Note: the PDK is modified. The flow below ran on IHP SG13G2 with a modified .lib file, in which the cells' delays, pin capacitances and power were randomly rescaled. The results are therefore not those of the original IHP SG13G2. The other PDK files (.lef, .gds, wire RC) are unchanged.

## src/rtl/ghash_pkg.sv

```systemverilog
// Shared GHASH constants, product width and sequencer state encoding.
// Bit order is reflected throughout: bit 127 of a block is the x^0 coefficient.
package ghash_pkg;

    localparam int unsigned NB_GHASH = 128;
    localparam int unsigned NB_PROD  = 2 * NB_GHASH - 1;

    // x^128 = x^7 + x^2 + x + 1, written in reflected order
    localparam logic [NB_GHASH-1:0] GHASH_R = {8'hE1, 120'h0};

    typedef enum logic [1:0] {
        IDLE,
        ISSUE,
        WAIT,
        UPDATE
    } ghash_state_e;

endpackage

```

## src/rtl/ghash_gf128_reduce.sv

```systemverilog
// Combinational reduction of a 255-bit reflected carry-less product modulo
// x^128 + x^7 + x^2 + x + 1, folding the high-degree part twice through GHASH_R.
module ghash_gf128_reduce
    import ghash_pkg::*;
(
    input  logic [NB_PROD-1:0]  prod_i,
    output logic [NB_GHASH-1:0] red_o
);

    localparam int unsigned NB_WIDE = NB_GHASH + 8;

    logic [NB_GHASH-1:0] hi1;
    logic [NB_GHASH-1:0] hi2;
    logic [NB_GHASH-1:0] fold2;
    logic [NB_WIDE-1:0]  wide;
    logic [NB_WIDE-1:0]  fold1;

    // Right shift multiplies by x in reflected order; the first fold can spill
    // up to x^133, so it runs in an 8-bit wider window and the spill folds again.
    always_comb begin
        hi1   = {prod_i[NB_GHASH-2:0], 1'b0};
        wide  = {hi1, 8'h00};
        fold1 = '0;
        fold2 = '0;
        for (int unsigned k = 0; k < 8; k++) begin
            if (GHASH_R[NB_GHASH-1-k]) begin
                fold1 = fold1 ^ (wide >> k);
            end
        end
        hi2 = {fold1[7:0], (NB_GHASH-8)'(0)};
        for (int unsigned k = 0; k < 8; k++) begin
            if (GHASH_R[NB_GHASH-1-k]) begin
                fold2 = fold2 ^ (hi2 >> k);
            end
        end
        red_o = prod_i[NB_PROD-1:NB_GHASH-1] ^ fold1[NB_WIDE-1:8] ^ fold2;
    end

endmodule

```

## src/rtl/ghash_koa_mult_sequencer.sv

```systemverilog
// GHASH sequencer around an external pipelined GF(2^128) multiplier: X_i = (X_{i-1} ^ B_i) * H.
// Optional GHASH_SEQ_MULT_VALID_EN: leave WAIT on i_mult_valid instead of a fixed-latency counter.
module ghash_koa_mult_sequencer
    import ghash_pkg::*;
#(
    parameter int unsigned NB_DATA      = NB_GHASH,
    parameter int unsigned MULT_LATENCY = 3
) (
    input  logic                 i_clock,
    input  logic                 i_reset,
    input  logic                 i_clear,
    input  logic [NB_DATA-1:0]   i_h,
    input  logic                 i_h_load,
    input  logic [NB_DATA-1:0]   i_block,
    input  logic                 i_sop,
    input  logic                 i_eop,
    input  logic                 i_valid,
    output logic                 o_ready,
    output logic [NB_DATA-1:0]   o_mult_a,
    output logic [NB_DATA-1:0]   o_mult_b,
    output logic                 o_mult_valid,
    input  logic [2*NB_DATA-2:0] i_mult_data,
    input  logic                 i_mult_valid,
    output logic [NB_DATA-1:0]   o_ghash,
    output logic                 o_ghash_valid,
    output logic                 o_busy
);

    ghash_state_e          state_q;
    logic [NB_DATA-1:0]    acc_q;
    logic [NB_DATA-1:0]    h_q;
    logic [NB_DATA-1:0]    op_a_q;
    logic [NB_DATA-1:0]    op_b_q;
    logic                  mv_q;
    logic                  eop_q;
    logic [NB_DATA-1:0]    ghash_q;
    logic                  gv_q;
    logic [NB_DATA-1:0]    red;
    logic [2*NB_DATA-2:0]  prod;

`ifdef GHASH_SEQ_MULT_VALID_EN
    localparam int unsigned lat_unused = MULT_LATENCY;
    logic [2*NB_DATA-2:0]  prod_q;
    assign prod = prod_q;
`else
    localparam int unsigned CNT_W = (MULT_LATENCY > 1) ? $clog2(MULT_LATENCY) : 1;
    logic [CNT_W-1:0]      cnt_q;
    logic [CNT_W-1:0]      cnt_d;
    logic                  mult_valid_unused;
    assign mult_valid_unused = i_mult_valid;
    assign cnt_d             = cnt_q - CNT_W'(1);
    assign prod              = i_mult_data;
`endif

    ghash_gf128_reduce u_reduce (
        .prod_i (prod),
        .red_o  (red)
    );

    // Sequencer FSM with registered operands, accumulator and tag
    always_ff @(posedge i_clock or negedge i_reset) begin
        if (!i_reset) begin
            state_q <= IDLE;
            acc_q   <= '0;
            h_q     <= '0;
            op_a_q  <= '0;
            op_b_q  <= '0;
            mv_q    <= 1'b0;
            eop_q   <= 1'b0;
            ghash_q <= '0;
            gv_q    <= 1'b0;
`ifdef GHASH_SEQ_MULT_VALID_EN
            prod_q  <= '0;
`else
            cnt_q   <= '0;
`endif
        end else begin
            mv_q <= 1'b0;
            gv_q <= 1'b0;
            if (i_clear) begin
                state_q <= IDLE;
                acc_q   <= '0;
                eop_q   <= 1'b0;
            end else begin
                case (state_q)
                    IDLE: begin
                        if (i_h_load) begin
                            h_q <= i_h;
                        end else if (i_valid) begin
                            op_a_q  <= (i_sop ? '0 : acc_q) ^ i_block;
                            op_b_q  <= h_q;
                            mv_q    <= 1'b1;
                            eop_q   <= i_eop;
                            state_q <= ISSUE;
                        end
                    end
                    ISSUE: begin
`ifdef GHASH_SEQ_MULT_VALID_EN
                        state_q <= WAIT;
`else
                        if (MULT_LATENCY == 1) begin
                            state_q <= UPDATE;
                        end else begin
                            cnt_q   <= CNT_W'(MULT_LATENCY - 1);
                            state_q <= WAIT;
                        end
`endif
                    end
                    WAIT: begin
`ifdef GHASH_SEQ_MULT_VALID_EN
                        if (i_mult_valid) begin
                            prod_q  <= i_mult_data;
                            state_q <= UPDATE;
                        end
`else
                        cnt_q <= cnt_d;
                        if (cnt_d == '0) begin
                            state_q <= UPDATE;
                        end
`endif
                    end
                    UPDATE: begin
                        acc_q <= red;
                        if (eop_q) begin
                            ghash_q <= red;
                            gv_q    <= 1'b1;
                        end
                        eop_q   <= 1'b0;
                        state_q <= IDLE;
                    end
                    default: state_q <= IDLE;
                endcase
            end
        end
    end

    assign o_ready       = (state_q == IDLE) && !i_h_load;
    assign o_busy        = (state_q != IDLE);
    assign o_mult_a      = op_a_q;
    assign o_mult_b      = op_b_q;
    assign o_mult_valid  = mv_q;
    assign o_ghash       = ghash_q;
    assign o_ghash_valid = gv_q;

endmodule
```

## config.mk

```make
export PLATFORM = ihp-sg13g2
export DESIGN_NAME = ghash_koa_mult_sequencer
export DESIGN_NICKNAME = d
export VERILOG_FILES = /design/src/rtl/ghash_pkg.sv /design/src/rtl/ghash_gf128_reduce.sv /design/src/rtl/ghash_koa_mult_sequencer.sv
export SDC_FILE = /design/constraint.sdc
export NUM_CORES = 1
export LEC_CHECK = 0
export BUFFER_PORTS_ARGS = -buffer_cell sg13g2_buf_2
export CAP_MARGIN = 25
export CORE_MARGIN = 35
export CORE_UTILIZATION = 40
export CTS_BUF_LIST = sg13g2_buf_4 sg13g2_buf_8 sg13g2_buf_16
export DETAILED_ROUTE_END_ITERATION = 7
export GPL_TIMING_DRIVEN = 0
export LIB_FILES = /design/modified/sg13g2_stdcell_typ_1p20V_25C.lib
export SYNTH_ARGS = -nofsm -noshare
export SYNTH_HDL_FRONTEND = slang
export SYNTH_SLANG_ARGS = --single-unit
```

## constraint.sdc

```tcl
create_clock -name i_clock -period 2.25 [get_ports i_clock]
set_input_delay 0.5625 -clock i_clock [delete_from_list [all_inputs] [get_ports i_clock]]
set_output_delay 0.5625 -clock i_clock [all_outputs]
set_load 0.05 [all_outputs]
```

## ihp-sg13g2_excerpts/config.mk

```make
# From ihp-sg13g2/config.mk (excerpt)
# A value set with ?= is a default, which the design's own settings replace.
export DONT_USE_CELLS += \
sg13g2_lgcp_1 \
sg13g2_sighold \
sg13g2_slgcp_1 \
sg13g2_dfrbp_2
export IO_PLACER_V ?= Metal2
export IO_PLACER_H ?= Metal3
export CORE_MARGIN ?= 17.5
export PLACE_DENSITY ?= 0.65
export MIN_ROUTING_LAYER    ?= Metal2
export MAX_ROUTING_LAYER    ?= Metal5
```

## ihp-sg13g2_excerpts/tech.lef

```lef
# From ihp-sg13g2/lef/sg13g2_tech.lef (excerpt)
LAYER Metal1
  TYPE ROUTING ;
  DIRECTION HORIZONTAL ;
  PITCH 0.42 ;
  WIDTH 0.16 ;
END Metal1
LAYER Metal2
  TYPE ROUTING ;
  DIRECTION VERTICAL ;
  PITCH 0.48 ;
  WIDTH 0.20 ;
END Metal2
LAYER Metal3
  TYPE ROUTING ;
  DIRECTION HORIZONTAL ;
  PITCH 0.42 ;
  WIDTH 0.20 ;
END Metal3
LAYER Metal4
  TYPE ROUTING ;
  DIRECTION VERTICAL ;
  PITCH 0.48 ;
  WIDTH 0.20 ;
END Metal4
LAYER Metal5
  TYPE ROUTING ;
  DIRECTION HORIZONTAL ;
  PITCH 0.42 ;
  WIDTH 0.20 ;
END Metal5
# From ihp-sg13g2/lef/sg13g2_stdcell.lef (excerpt)
SITE CoreSite
  CLASS CORE ;
  SIZE 0.48 BY 3.78 ;
END CoreSite
```

## ihp-sg13g2_excerpts/setRC.tcl

```tcl
# From ihp-sg13g2/setRC.tcl (excerpt)
# kohm/um and pF/um, for estimates until the routed wires are extracted.
set_layer_rc -layer Metal2 -resistance 2.53519E-03 -capacitance 1.69121E-04
set_layer_rc -layer Metal3 -resistance 1.54329E-03 -capacitance 1.82832E-04
set_layer_rc -layer Metal4 -resistance 6.31424E-04 -capacitance 1.66454E-04
set_layer_rc -layer Metal5 -resistance 6.84051E-04 -capacitance 8.57431E-05
set_wire_rc -signal -resistance 2.07259E-03 -capacitance 1.73072E-04
set_wire_rc -clock -resistance 2.48603E-03 -capacitance 1.44812E-04
```

## ihp-sg13g2_excerpts/modified/cells.lib

```liberty
/* modified .lib: these are not the original PDK's values */
/* An excerpt, not the whole library; the values are the modified ones that the flow read. Cells:
   for some kinds of gate, the type with the most instances after synthesis of run 1. It also covers
   part of the worst setup path after synthesis of run 1. Some of that path's arcs have their delay
   table, with only the index points near the path's slews and loads. Further tables are examples,
   with their first few index points only. Everything else is left out. */
/* /design/modified/sg13g2_stdcell_typ_1p20V_25C.lib (modified) */
library (sg13g2_stdcell_typ_1p20V_25C) {
  delay_model : table_lookup;
  capacitive_load_unit (1,pf);
  leakage_power_unit : "1pW";
  time_unit : "1ns";
  voltage_unit : "1V";
  nom_voltage : 1.2;
  power_lut_template (POWER_7x7ds1) {
    variable_1 : input_transition_time;
    variable_2 : total_output_net_capacitance;
  }
  lu_table_template (TIMING_DELAY_7x7ds1) {
    variable_1 : input_net_transition;
    variable_2 : total_output_net_capacitance;
  }
  power_lut_template (passive_POWER_7x1ds1) {
    variable_1 : input_transition_time;
  }
  cell (sg13g2_a21oi_1) {
    area : 9.072;
    cell_leakage_power : 72.1205;
    pin (Y) {
      direction : "output";
      function : "!((A1*A2)+B1)";
      max_capacitance : 0.3;
      timing () {
        related_pin : "A1";
        timing_sense : negative_unate;
        timing_type : combinational;
        cell_rise (TIMING_DELAY_7x7ds1) {
          index_1 ("0.0186, 0.0966");
          index_2 ("0.001, 0.0234, 0.039");
          values ( \
            "0.0562922, 0.214444, 0.322483", \
            "0.0871774, 0.253394, 0.361943" \
          );
        }
      }
    }
    pin (A1) {
      direction : "input";
      capacitance : 0.00397837;
    }
    pin (A2) {
      direction : "input";
      capacitance : 0.00402533;
    }
    pin (B1) {
      direction : "input";
      capacitance : 0.00379934;
    }
  }
  cell (sg13g2_buf_1) {
    area : 7.2576;
    cell_leakage_power : 93.7694;
    pin (X) {
      direction : "output";
      function : "A";
      max_capacitance : 0.3;
    }
    pin (A) {
      direction : "input";
      capacitance : 0.00212759;
    }
  }
  cell (sg13g2_buf_16) {
    area : 45.36;
    pin (X) {
      direction : "output";
      function : "A";
      max_capacitance : 4.8;
      timing () {
        related_pin : "A";
        timing_sense : positive_unate;
        timing_type : combinational;
        cell_fall (TIMING_DELAY_7x7ds1) {
          index_1 ("0.0186, 0.0966");
          index_2 ("0.001, 0.3744, 0.624");
          values ( \
            "0.0542857, 0.111422, 0.142168", \
            "0.086135, 0.144384, 0.175055" \
          );
        }
      }
    }
    pin (A) {
      direction : "input";
      capacitance : 0.0160269;
    }
  }
  cell (sg13g2_dfrbpq_1) {
    area : 48.9888;
    cell_leakage_power : 387.992;
    pin (Q) {
      direction : "output";
      function : "IQ";
      max_capacitance : 0.3;
      timing () {
        related_pin : "CLK";
        timing_sense : non_unate;
        timing_type : rising_edge;
        cell_rise (TIMING_DELAY_7x7ds1) {
          index_1 ("0.0186, 0.0966");
          index_2 ("0.001, 0.0234");
          values ( \
            "0.196953, 0.279161", \
            "0.244293, 0.327225" \
          );
        }
      }
    }
    pin (CLK) {
      direction : "input";
      capacitance : 0.00304665;
      internal_power () {
        rise_power (passive_POWER_7x1ds1) {
          index_1 ("0.0186, 0.0966");
          values ( \
            "0.0123724, 0.0119398" \
          );
        }
      }
    }
    pin (D) {
      direction : "input";
      capacitance : 0.00156158;
    }
    pin (RESET_B) {
      direction : "input";
      capacitance : 0.00559533;
    }
    ff (IQ,IQN) {
      clear : "RESET_B'";
      clocked_on : "CLK";
      next_state : "D";
    }
  }
  cell (sg13g2_inv_1) {
    area : 5.4432;
    cell_leakage_power : 59.223;
    pin (Y) {
      direction : "output";
      function : "!(A)";
      max_capacitance : 0.3;
      timing () {
        related_pin : "A";
        timing_sense : negative_unate;
        timing_type : combinational;
        cell_rise (TIMING_DELAY_7x7ds1) {
          index_1 ("0.0186, 0.0966");
          index_2 ("0.001, 0.0234");
          values ( \
            "0.0154235, 0.0636727", \
            "0.0298751, 0.0955342" \
          );
        }
      }
    }
    pin (A) {
      direction : "input";
      capacitance : 0.00341227;
    }
  }
  cell (sg13g2_mux2_1) {
    area : 18.144;
    cell_leakage_power : 216.778;
    pin (X) {
      direction : "output";
      function : "(!S*A0)+(S*A1)";
      max_capacitance : 0.3;
      timing () {
        related_pin : "A0";
        timing_sense : positive_unate;
        timing_type : combinational;
        cell_rise (TIMING_DELAY_7x7ds1) {
          index_1 ("0.0186, 0.0966");
          index_2 ("0.001, 0.0234, 0.039");
          values ( \
            "0.101091, 0.191455, 0.248255", \
            "0.146533, 0.237323, 0.294246" \
          );
        }
      }
      internal_power () {
        related_pin : "S";
        rise_power (POWER_7x7ds1) {
          index_1 ("0.0186, 0.0966");
          index_2 ("0.001, 0.0234");
          values ( \
            "0.00789679, 0.00822791", \
            "0.00781732, 0.00813166" \
          );
        }
      }
    }
    pin (A0) {
      direction : "input";
      capacitance : 0.00383716;
    }
    pin (A1) {
      direction : "input";
      capacitance : 0.00398076;
    }
    pin (S) {
      direction : "input";
      capacitance : 0.00696943;
    }
  }
  cell (sg13g2_nand2_1) {
    area : 7.2576;
    cell_leakage_power : 70.6837;
    pin (Y) {
      direction : "output";
      function : "!(A*B)";
      max_capacitance : 0.3;
      timing () {
        related_pin : "A";
        timing_sense : negative_unate;
        timing_type : combinational;
        cell_rise (TIMING_DELAY_7x7ds1) {
          index_1 ("0.0186, 0.0966, 0.174");
          index_2 ("0.001, 0.0234, 0.039");
          values ( \
            "0.0165841, 0.063408, 0.0949701", \
            "0.0319051, 0.0945445, 0.127232", \
            "0.0395509, 0.119215, 0.155807" \
          );
        }
      }
    }
    pin (A) {
      direction : "input";
      capacitance : 0.00363627;
    }
    pin (B) {
      direction : "input";
      capacitance : 0.00375243;
    }
  }
  cell (sg13g2_nor2b_1) {
    area : 9.072;
    cell_leakage_power : 127.653;
    pin (Y) {
      direction : "output";
      function : "!(A+!B_N)";
      max_capacitance : 0.3;
      timing () {
        related_pin : "A";
        timing_sense : negative_unate;
        timing_type : combinational;
        cell_rise (TIMING_DELAY_7x7ds1) {
          index_1 ("0.0186, 0.0966, 0.174");
          index_2 ("0.001, 0.0234");
          values ( \
            "0.0296705, 0.141194", \
            "0.0489334, 0.170822", \
            "0.0593177, 0.198914" \
          );
        }
      }
    }
    pin (A) {
      direction : "input";
      capacitance : 0.00347894;
    }
    pin (B_N) {
      direction : "input";
      capacitance : 0.00269646;
    }
  }
  cell (sg13g2_o21ai_1) {
    area : 9.072;
    cell_leakage_power : 148.169;
    pin (Y) {
      direction : "output";
      function : "!((A1+A2)*B1)";
      max_capacitance : 0.3;
      timing () {
        related_pin : "A2";
        timing_sense : negative_unate;
        timing_type : combinational;
        cell_rise (TIMING_DELAY_7x7ds1) {
          index_1 ("0.0186, 0.0966, 0.174, 0.3294");
          index_2 ("0.001, 0.0234");
          values ( \
            "0.0567293, 0.209873", \
            "0.0852605, 0.244432", \
            "0.105286, 0.278191", \
            "0.134176, 0.340947" \
          );
        }
      }
    }
    pin (A1) {
      direction : "input";
      capacitance : 0.00377614;
    }
    pin (A2) {
      direction : "input";
      capacitance : 0.00374147;
    }
    pin (B1) {
      direction : "input";
      capacitance : 0.00359479;
    }
  }
  cell (sg13g2_or2_1) {
    area : 9.072;
    cell_leakage_power : 87.3202;
    pin (X) {
      direction : "output";
      function : "(A+B)";
      max_capacitance : 0.3;
      timing () {
        related_pin : "A";
        timing_sense : positive_unate;
        timing_type : combinational;
        cell_rise (TIMING_DELAY_7x7ds1) {
          index_1 ("0.0186, 0.0966");
          index_2 ("0.001, 0.0234");
          values ( \
            "0.0580577, 0.126011", \
            "0.0963363, 0.164829" \
          );
        }
      }
    }
    pin (A) {
      direction : "input";
      capacitance : 0.0033575;
    }
    pin (B) {
      direction : "input";
      capacitance : 0.00312408;
    }
  }
  cell (sg13g2_xnor2_1) {
    area : 14.5152;
    cell_leakage_power : 126.599;
    pin (Y) {
      direction : "output";
      function : "!(A^B)";
      max_capacitance : 0.3;
      timing () {
        related_pin : "A";
        timing_sense : non_unate;
        timing_type : combinational;
        cell_rise (TIMING_DELAY_7x7ds1) {
          index_1 ("0.0186, 0.0966");
          index_2 ("0.001, 0.0234, 0.039");
          values ( \
            "0.0734347, 0.25166, 0.373068", \
            "0.110616, 0.295087, 0.416987" \
          );
        }
        cell_fall (TIMING_DELAY_7x7ds1) {
          index_1 ("0.174, 0.3294, 0.6408");
          index_2 ("0.001, 0.0234, 0.039");
          values ( \
            "0.129521, 0.286749, 0.378302", \
            "0.164542, 0.357984, 0.460011", \
            "0.21011, 0.469766, 0.594134" \
          );
        }
      }
      timing () {
        related_pin : "B";
        timing_sense : non_unate;
        timing_type : combinational;
        cell_rise (TIMING_DELAY_7x7ds1) {
          index_1 ("0.174, 0.3294");
          index_2 ("0.001, 0.0234");
          values ( \
            "0.125803, 0.338171", \
            "0.158231, 0.419172" \
          );
        }
      }
      internal_power () {
        related_pin : "B";
        rise_power (POWER_7x7ds1) {
          index_1 ("0.0186, 0.0966, 0.174");
          index_2 ("0.001, 0.0234, 0.039");
          values ( \
            "0.00882967, 0.00879298, 0.00859265", \
            "0.00845539, 0.00863038, 0.00858786", \
            "0.00846159, 0.00864586, 0.00858482" \
          );
        }
      }
    }
    pin (A) {
      direction : "input";
      capacitance : 0.00770185;
    }
    pin (B) {
      direction : "input";
      capacitance : 0.00697098;
    }
  }
}
```

The following results are with the modified .lib, not the original.
# ---- After elaboration in Yosys (flattened, before gate mapping)
# Cells that the tools add are included.
dict set report word_totals {
  reg_bits 647
  out_inout_bits 388
  wordCells 62
}
dict set report op_classes {
  n_addsub 1
  eq_ne 6
  muxes 20
  bitwise_logic 11
  reduce_logical 14
}
# op count
set op_table {}
lappend op_table {{$mux 128} 3}
lappend op_table {{$xor 128x128->128} 3}
lappend op_table {{$xor 136x129->136} 1}
lappend op_table {{$xor 136x134->136} 1}
lappend op_table {{$xor 136x135->136} 1}
lappend op_table {{$xor 128x121->128} 1}
lappend op_table {{$xor 128x126->128} 1}
lappend op_table {{$xor 128x127->128} 1}
lappend op_table {{$reduce_and 3->1} 4}
lappend op_table {{$mux 1} 10}
lappend op_table {{$ne 3x3->1 const B} 3}
lappend op_table {{$mux 2} 4}
lappend op_table {{$pmux 2 s4} 1}
lappend op_table {{$reduce_bool 2->1} 3}
lappend op_table {{$eq 2x2->1 const B} 2}
lappend op_table {{$logic_not 2->1} 2}
lappend op_table {{$pmux 2 s2} 1}
lappend op_table {{$reduce_and 4->1} 1}
lappend op_table {{$reduce_bool 3->1} 1}
lappend op_table {{$eq 2x1->1 const B} 1}
lappend op_table {{$not 1->1} 2}
lappend op_table {{$pmux 1 s2} 1}
lappend op_table {{$reduce_and 2->1} 1}
lappend op_table {{$sub 2x1->2 const B} 1}
lappend op_table {{other kinds (2)} 2}

# ---- Logic depth before layout (Yosys ltp)
# Gate-level depths: netlist of run 1.
dict set report logic_depth {
  word_depth 9
  depth_mapped 10
  ltp_nobuf 5
}

# ---- By module
# A second synthesis of run 1 with hierarchy kept.
dict set report unflattened {
  cells_unflattened 2558
  hier_area_um2 56585.6
}
# module n_inst cells_each area_per_inst_um2 seq_area_each_um2
set by_module_without_submodules {}
lappend by_module_without_submodules {ghash_koa_mult_sequencer 1 2103 49963.1 31695.8}
lappend by_module_without_submodules {ghash_gf128_reduce 1 455 6622.6 0.0}

# ---- Least setup slack after synthesis of run 1
# OpenSTA, ideal clock, no wires.
dict set report synth_path {
  kind {input -> register}
  startpoint {input port i_mult_data[5]}
  endpoint {register acc_q[125]}
  setup_ns 0.164
  arrival_ns 1.616
  t_required_ns 2.086
  path_slack_ns 0.470
  path_stages 6
  n_path_buf 1
  path_cell_list {buf_16 xnor2_1 xnor2_1 xnor2_1 xnor2_1 o21ai_1}
}
dict set report synth_between {
  elab_chain_cells 6
}
# element line_no
set synth_rtl {}
lappend synth_rtl {{start, declared} ghash_koa_mult_sequencer.sv:22} ;# input logic [2*NB_DATA-2:0] i_mult_data,
lappend synth_rtl {{$xor 136x129->136} ghash_gf128_reduce.sv:27} ;# fold1 = fold1 ^ (wide >> k);
lappend synth_rtl {{$xor 128x126->128} ghash_gf128_reduce.sv:33} ;# fold2 = fold2 ^ (hi2 >> k);
lappend synth_rtl {{$xor 128x121->128} ghash_gf128_reduce.sv:33}
lappend synth_rtl {{$xor 128x128->128} ghash_gf128_reduce.sv:36} ;# red_o = prod_i[NB_PROD-1:NB_GHASH-1] ^ fold1[NB_WIDE-1:8] ^ fold2;
lappend synth_rtl {{$mux 128} ghash_koa_mult_sequencer.sv:85} ;# case (state_q)
lappend synth_rtl {{$mux 128} ghash_koa_mult_sequencer.sv:80} ;# if (i_clear) begin
lappend synth_rtl {{end signal, assigned} ghash_koa_mult_sequencer.sv:123} ;# acc_q <= red;
lappend synth_rtl {{end, declared} ghash_koa_mult_sequencer.sv:30} ;# logic [NB_DATA-1:0] acc_q;
# No other way between the ends. The select of a mux whose other input is x is not followed.
# A chain may end at the register's enable or synchronous reset.

# ---- Worst setup path in the final report of run 1
dict set report layout_path {
  startpoint {register state_q[0]}
  endpoint {register op_b_q[53] (netlist: o_mult_b[53])}
}
dict set report layout_between {
  elab_chain_cells 2
}
# element line_no
set layout_rtl {}
lappend layout_rtl {{start, declared} ghash_koa_mult_sequencer.sv:29} ;# ghash_state_e state_q;
lappend layout_rtl {{start signal, assigned} ghash_koa_mult_sequencer.sv:63} ;# state_q <= IDLE;
lappend layout_rtl {{start signal, assigned} ghash_koa_mult_sequencer.sv:81} ;# state_q <= IDLE;
lappend layout_rtl {{start signal, assigned} ghash_koa_mult_sequencer.sv:94} ;# state_q <= ISSUE;
lappend layout_rtl {{$logic_not 2->1} ghash_koa_mult_sequencer.sv:85}
lappend layout_rtl {{$reduce_and 4->1 (no source line)} --}
lappend layout_rtl {{end signal, assigned} ghash_koa_mult_sequencer.sv:91} ;# op_b_q <= h_q;
lappend layout_rtl {{end, declared} ghash_koa_mult_sequencer.sv:33} ;# logic [NB_DATA-1:0] op_b_q;
# No other way between the ends.

# ---- The excerpt's cells in the synthesized netlist of run 1
# cell_type count area_um2
set synth_cells_by_type {}
lappend synth_cells_by_type {dfrbpq_1 647 31695.8}
lappend synth_cells_by_type {xnor2_1 516 7489.8}
lappend synth_cells_by_type {nand2_1 389 2823.2}
lappend synth_cells_by_type {o21ai_1 385 3492.7}
lappend synth_cells_by_type {mux2_1 257 4663.0}
lappend synth_cells_by_type {buf_1 236 1712.8}
lappend synth_cells_by_type {nor2b_1 130 1179.4}
lappend synth_cells_by_type {a21oi_1 6 54.4}
lappend synth_cells_by_type {inv_1 5 27.2}
lappend synth_cells_by_type {or2_1 4 36.3}
lappend synth_cells_by_type {buf_16 1 45.4}
lappend synth_cells_by_type {{other types (7)} 97 1210.2}
lappend synth_cells_by_type {{all cells} 2673 54430.1}

# ---- Slew, load and delay along the worst setup path after synthesis of run 1
# OpenSTA, ideal clock, no wires.
dict set report synth_path_start {
  kind {input -> register}
  input_arrival_ns 0.5625
}
# cell_type arc edges in_slew_ns fanout load_cap_pF cell_delay_ns
set synth_path_arcs {}
lappend synth_path_arcs {buf_16 {A -> X} {fall -> fall} 0.0000 3 0.0224 0.0499}
lappend synth_path_arcs {xnor2_1 {A -> Y} {fall -> rise} 0.0168 2 0.0148 0.1819}
lappend synth_path_arcs {xnor2_1 {B -> Y} {rise -> rise} 0.2022 2 0.0140 0.2601}
lappend synth_path_arcs {xnor2_1 {B -> Y} {rise -> rise} 0.2261 2 0.0148 0.2770}
lappend synth_path_arcs {xnor2_1 {A -> Y} {rise -> fall} 0.2396 2 0.0071 0.1910}
lappend synth_path_arcs {o21ai_1 {A2 -> Y} {fall -> rise} 0.1130 1 0.0016 0.0935}
dict set report synth_path_end {
  arrival_ns 1.6159
  t_required_ns 2.0857
  path_slack_ns 0.4698
}

The following results are with the modified .lib, not the original.
==> summary.md, run 1 <==
| Metric | Value |
|---|---|
| Status | finished, violations left |
| Failing checks | max-fanout violations |
| H-tree depth | 4 |
| Post-synthesis xor/xnor area fraction | 15.39% |
| Nets@finish | 4306 |
| Pre-Repair DR Iteration Count | 4 |
| Cells after DPL | 3687 |
| Ratio of cells with drive above 1 in the final layout | 24.63% |
| CTS tree | built |
| Slew headroom | 84.58% |
| Core area | 0.1338 sq mm |
| Fillcell total | 7322 |
| Arr. time, crit path | 2140 ps |
| Critical Path RT | 2380 ps |
| Gr ovfl total | 0 |
| Metal4 wire len | 3750 microns |
| Yosys reg bits | 647 |
| Vias per cell | 5.940 |
| Diode count | 0 |
| Antenna Violating Nets Remaining | 0 |
| RSZ-0062 raised after global routing | false |
| PwrDens | 622.4 mW/mm^2 |
| Largest net degree at the start of global routing | 17 |
| CP max stage delay | 250 ps |
| Die width | 438.9 microns |
| Maxcap violations | 0 |
| Hold Crit Class | register to register |
| Leak pwr | 4641 nW |
| Final cell count without fillers | 3801 |
| Wl on Metal2 | 84490 microns |
| Drt first-iter violations | 1063 |
| I/O pin cnt | 907 |
| Nature of the critical path startpoint | register |
| Mapped cell area | 0.05443 sq mm |
| Synthesis-to-finish area growth | 25.65% |
| Distinct cells, synth | 18 |
| Main combinational cell family by area after synthesis | XOR/XNOR gates |
| FMAX | 497.3 MHz |
| WL final | 170200 microns |
| Worst-Margin Slew | 386.6 ps |
| Via Count | 22580 |
| Final setup margin | 239.1 ps |
| Wirelength per Cell | 44.77 microns |
| Register area | 0.03170 sq mm |
| Post-CTS setup buffer count | 0 |
| DRC | 0 |
| YS warnings | 1 |
| Crit Path Max Fanout | 8 |
| Detail Placement HPWL | 145800 microns |
| Dpl ws | -268.5 ps |
| Cts bufs inserted | 98 |
| Slew Limit Fails | 0 |
| Mux contribution to synthesized area | 8.567% |
| Simple-gate share of the synthesized area | 7.597% |
| Bufs on Longest Clock Path | 3 |
| Compound-Gate Fraction of Synth Area | 6.537% |
| CTS sink count | 647 |
| Crit-path most repeated cell | buf_2 |
| Root Buffer | buf_16 |
| Initial antenna violation count | 0 |
| CTS Hold Bufs | 0 |
| First-pass GRT wire length | 226000 microns |
| Die height | 438.9 microns |
| Final Cycle Share | 89.37% |
| Std cell rows | 96 |
| Synthesized Nets | 3192 |
| Metal3 Routed Length | 81890 microns |
| Total power | 0.04257 W |
| # setup viols final | 0 |
| Port Buffer Count | 781 |
| Sequential area share after synthesis | 58.23% |
| Syn avg cell area | 20.36 sq um |
| Gr usage total | 11.03% |
| Critical-path cell list | buf_2, buf_1, or2_1, buf_1, nor2_1, nand2_1, buf_2, inv_1, buf_2, buf_2, buf_2, buf_2, mux2_1 |
| Final setup skew | 43.51 ps |
| Placer Congestion | 0.6409 |
| Die area | 0.1926 sq mm |
| Worst VDD drop | 21.21 mV |
| N_taps | 0 |
| Area occupied by multi-input gates | 0.02073 sq mm |
| Crit Path Class | register to register |
| Crit path capture type | register |
| Final Hold Viols | 0 |
| Reg clk slew, reported paths | 20 ps |
| Vias in the first global route | 24170 |
| Min Tclk post-route | 2011 ps |
| Initial Util | 40.69% |
| Max-fanout violation count | 1 |
| Crit-path slowest cell | mux2_1 |
| Worst skew pair latency | 310 ps |
| Synth Instances | 2673 |
==> cell type report <==
type | instances | share of cell area [%]
clock inverter | 1 | 0.007959
timing repair buffer | 1014 | 12.88
multi-input combinational | 1760 | 30.31
buffer | 261 | 2.918
clock buffer | 113 | 7.494
sequential | 647 | 46.34
inverter | 5 | 0.03979
==> layer usage <==
layer	track usage, %	vias to the layer above	share of wire [%]
Metal1	-	11440	-
Metal2	25.01	10790	50
Metal3	19.28	347	48
Metal4	0.3135	2	2.2
Metal5	0	-	0.0082
==> synthesized netlist by cell type <==
cell type | number | share of area, %
nand2b_1 | 2 | 0.033
buf_16 | 1 | 0.083
xnor2_1 | 516 | 14
buf_2 | 24 | 0.40
or2_1 | 4 | 0.067
nor2b_1 | 130 | 2.2
inv_1 | 5 | 0.050
mux2_1 | 257 | 8.6
nand3b_1 | 2 | 0.047
dfrbpq_1 | 647 | 58
xor2_1 | 61 | 1.6
a22oi_1 | 1 | 0.020
nand2_1 | 389 | 5.2
o21ai_1 | 385 | 6.4
buf_1 | 236 | 3.1
nor2_1 | 6 | 0.080
nor3_1 | 1 | 0.017
a21oi_1 | 6 | 0.10
==> layout by cell type (no fill, tap or decap) <==
| cell type | synthesis | final |
|---|---|---|
| nand3b_1 | 2 | 2 |
| nor3_1 | 1 | 1 |
| or2_1 | 4 | 4 |
| mux2_1 | 257 | 257 |
| nor2_1 | 6 | 6 |
| a21oi_1 | 6 | 6 |
| buf_2 | 24 | 819 |
| inv_1 | 5 | 6 |
| dfrbpq_1 | 647 | 647 |
| buf_16 | 1 | 114 |
| nand2_1 | 389 | 389 |
| a22oi_1 | 1 | 1 |
| nand2b_1 | 2 | 2 |
| buf_1 | 236 | 452 |
| xor2_1 | 61 | 61 |
| buf_4 | 0 | 2 |
| xnor2_1 | 516 | 516 |
| o21ai_1 | 385 | 385 |
| buf_8 | 0 | 1 |
| nor2b_1 | 130 | 130 |
==> flip-flops by register name (all words and copies together), names as in the netlist <==
| signal | flops |
|---|---|
| acc_q | 128 |
| cnt_q | 2 |
| eop_q | 1 |
| h_q | 128 |
| o_ghash | 128 |
| o_ghash_valid | 1 |
| o_mult_a | 128 |
| o_mult_b | 128 |
| o_mult_valid | 1 |
| state_q | 2 |
==> power breakdown <==
part / internal (W) / switching, W
sequential: 0.0202 / 0.000713
combinational: 0.00268 / 0.00478
clock: 0.0106 / 0.00365
total: 0.0334 / 0.00914
==> metrics by stage <==
step                instance area, sq um  utilization [%]  hold WS (ps)   TNS, ps
floorplan                          54430                -         307.8         0
global placement                   61520            45.99         316.0  -3974300
detailed placement                 63210            47.25         319.7     -9820
CTS                                68340            51.09         327.3         0
global route                       68390            51.13         336.7         0
finish                             68390            51.13         323.8         0
==> cells by family after synthesis <==
logic type | count (synthesis)
DFF | 647
xor gates and xnor gates | 577
and+or+nand+nor | 534
AOI/OAI and AO/OA | 392
buffers and inverters | 266
muxes | 257
==> worst max-delay path, delay by kind of cell (launching register included) <==
kind                   cells  cell delay [ps]
DFF                        1              200
muxes                      1              250
buffers and inverters      9             1050
and+or+nand+nor            3              340
==> what timing repair did <==
| action | CTS | global route |
|---|---|---|
| endpoints found under the hold margin | 0 | 0 |
| setup endpoints to repair | 37 | 140 |
| pin swaps | 0 | 0 |
| resized for setup | 3 | 18 |
==> path summary, 6_finish.rpt <==
kind                       startpoint            end  slack [ps]  cells past startpoint
max                        state_q[0]   o_mult_b[53]         240                     13
min                         acc_q[18]      acc_q[18]         320                      2
max reg2reg                state_q[0]   o_mult_b[53]         240                     13
min reg2reg                 acc_q[18]      acc_q[18]         320                      2
max in group asynchronous     i_reset  o_mult_a[116]         380                      8
min in group asynchronous     i_reset    o_ghash[43]         880                      3
Note: power is estimated with default switching activity, not from simulation.
==> run 2: changes to the inputs <==
--- a/config.mk
+++ b/config.mk
@@ -13,6 +13,7 @@
 export DETAILED_ROUTE_END_ITERATION = 7
 export GPL_TIMING_DRIVEN = 0
 export LIB_FILES = /design/modified/sg13g2_stdcell_typ_1p20V_25C.lib
+export PLACE_DENSITY = 0.67
 export SYNTH_ARGS = -nofsm -noshare
 export SYNTH_HDL_FRONTEND = slang
 export SYNTH_SLANG_ARGS = --single-unit
==> constraint.sdc (replaced) <==
create_clock -name i_clock -period 1.6 [get_ports i_clock]
set_input_delay 0.4 -clock i_clock [delete_from_list [all_inputs] [get_ports i_clock]]
set_output_delay 0.4 -clock i_clock [all_outputs]
set_load 0.05 [all_outputs]
The following results are with the modified .lib, not the original.
==> run 2 against run 1 <==
The run still ends with max-fanout violations unresolved. Count of clock-buffer cells in the layout did not move. Register-to-register slack got worse by 180 ps. Critical path type is now primary input to register. Highest routed layer is now Metal4. Cell area grew 0.61%. Setup slack worse by 230 ps. Clock skew shrank 33 ps. Flip-flop and latch count unchanged. Largest cell class unchanged. Via count rose by 1.0%. First-iteration DRC count rose by 15%.
==> summary.md, run 2 (synthesis results as in run 1) <==
| Metric | Value |
|---|---|
| Status | finished, violations left |
| Failing checks | max-fanout violations |
| DRC | 0 |
| Ratio of cells with drive above 1 in the final layout | 25.87% |
| Crit path capture type | register |
| CP max stage delay | 450 ps |
| Gr usage total | 11.04% |
| PwrDens | 871.0 mW/mm^2 |
| Die width | 438.9 microns |
| Placer Congestion | 0.6444 |
| Crit-path slowest cell | xnor2_1 |
| I/O pin cnt | 907 |
| Die area | 0.1926 sq mm |
| Via Count | 22810 |
| Max-fanout violation count | 1 |
| Reg clk slew, reported paths | 20 ps |
| Initial antenna violation count | 1 |
| Worst skew pair latency | 290 ps |
| CTS tree | built |
| Synthesis-to-finish area growth | 26.42% |
| Leak pwr | 4609 nW |
| Root Buffer | buf_16 |
| Gr ovfl total | 0 |
| Crit-path most repeated cell | xnor2_1 |
| First-pass GRT wire length | 226300 microns |
| Slew Limit Fails | 0 |
| Vias in the first global route | 24130 |
| Cells after DPL | 3692 |
| N_taps | 0 |
| Die height | 438.9 microns |
| RSZ-0062 raised after global routing | true |
| Commonest non-fill, non-tap cell in the layout | buf_2 |
| Most frequent cells in the layout | buf_2, dfrbpq_1, xnor2_1 |
| WL final | 170700 microns |
| Std cell rows | 96 |
| Metal4 wire len | 4137 microns |
| Critical Path RT | 1720 ps |
| CTS Hold Bufs | 0 |
| Pre-Repair DR Iteration Count | 4 |
| Final Cell Area | 0.06881 sq mm |
| Largest net degree at the start of global routing | 17 |
| Vias per cell | 5.980 |
| Core area | 0.1338 sq mm |
| Final Hold Viols | 0 |
| Nature of the critical path startpoint | primary input |
| Wirelength per Cell | 44.74 microns |
| Antenna Violating Nets Remaining | 0 |
| H-tree depth | 4 |
| CTS sink count | 647 |
| Delay-heaviest family, CP | XOR/XNOR gates |
| Final Cycle Share | 99.54% |
| Slew headroom | 84.75% |
| Diode count | 0 |
| Bufs on Longest Clock Path | 3 |
| Drt first-iter violations | 1221 |
| Maxcap violations | 0 |
| Worst-Margin Slew | 382.5 ps |
| Initial Util | 40.69% |
| Arr. time, crit path | 1710 ps |
| Setup TNS | 0 ps |
| Wl on Metal2 | 85700 microns |
| Top sig layer | Metal4 |
| Worst VDD drop | 42.86 mV |
| FMAX | 627.9 MHz |
| # setup viols final | 0 |
| Crit Path Class | primary input to register |
| Metal3 Routed Length | 80850 microns |
| Nets@finish | 4320 |
| Hold Crit Class | register to register |
| Buf/Inv on CP | 1 |
| Cts bufs inserted | 98 |
| Final cell count without fillers | 3815 |
| Cell Area, Placed | 0.06324 sq mm |
| Critical-path cell list | buf_1, xor2_1, xnor2_1, xnor2_1, o21ai_1 |
| Min Tclk post-route | 1593 ps |
| Final setup skew | 10.25 ps |
| Crit Path Max Fanout | 3 |
| Port Buffer Count | 781 |
| Detail Placement HPWL | 145800 microns |
-- run 2: path summary, 6_finish.rpt --
kind,slack [ps],cells past startpoint,startpoint,endpoint
worst max register to register,60,10,state_q[1],h_q[108]
min in group asynchronous,740,3,i_reset,o_mult_b[89]
max in group asynchronous,140,6,i_reset,o_mult_b[13]
worst min-delay path,320,2,acc_q[32],acc_q[32]
worst max-delay path,7,5,i_mult_data[2],o_ghash[124]
worst min register to register,320,2,acc_q[32],acc_q[32]
-- run 2: what timing repair did --
item | CTS | global route
gates resized for setup | 55 | 39
setup buffers | 6 | 7
endpoints found under the setup margin | 443 | 329
hold endpoints to repair | 0 | 0
pin swaps | 4 | 7
-- run 2: per-layer routing --
layer | global-route usage (%) | up-vias
Metal1 | - | 11460
Metal2 | 25.63 | 10920
Metal3 | 18.92 | 429
Metal4 | 0.1924 | 0
Metal5 | 0 | -
-- run 2: cell type report --
class                           instances  area, sq um
Clock buffer                          113         5126
Fill cell                            7363        64960
Timing Repair Buffer                 1031         9155
Buffer                                258         2052
Multi-Input combinational cell       1760        20750
Clock inverter                          1        5.443
Sequential cell                       647        31700
Inverter                                5        27.22
-- run 2: per-stage QoR --
stage	power (W)	util, %	setup slack, ps	hold slack [ps]
after CTS	0.06003	51.29	0.5909	226.3
after floorplan	0.03556	-	-9.879	307.8
after global routing	0.06129	51.44	0.8220	238.6
after detailed placement	0.03999	47.28	-852.5	319.1
final	0.05993	51.44	7.424	322.9
after global placement	0.04034	45.99	-7175	315.9
-- run 2: report_power, final --
part	total [W]	internal [W]	switching, W
Sequential	0.0294	0.0284	0.000995
Clock	0.0201	0.0149	0.00517
Combinational	0.0105	0.00384	0.00668
-- run 2: tightest hold or removal path, delay by kind of cell, from the launching register on --
family	cells	cell delay, ps
DFF	1	210
AOI/OAI and AO/OA	1	30
and+or+nand+nor	1	30
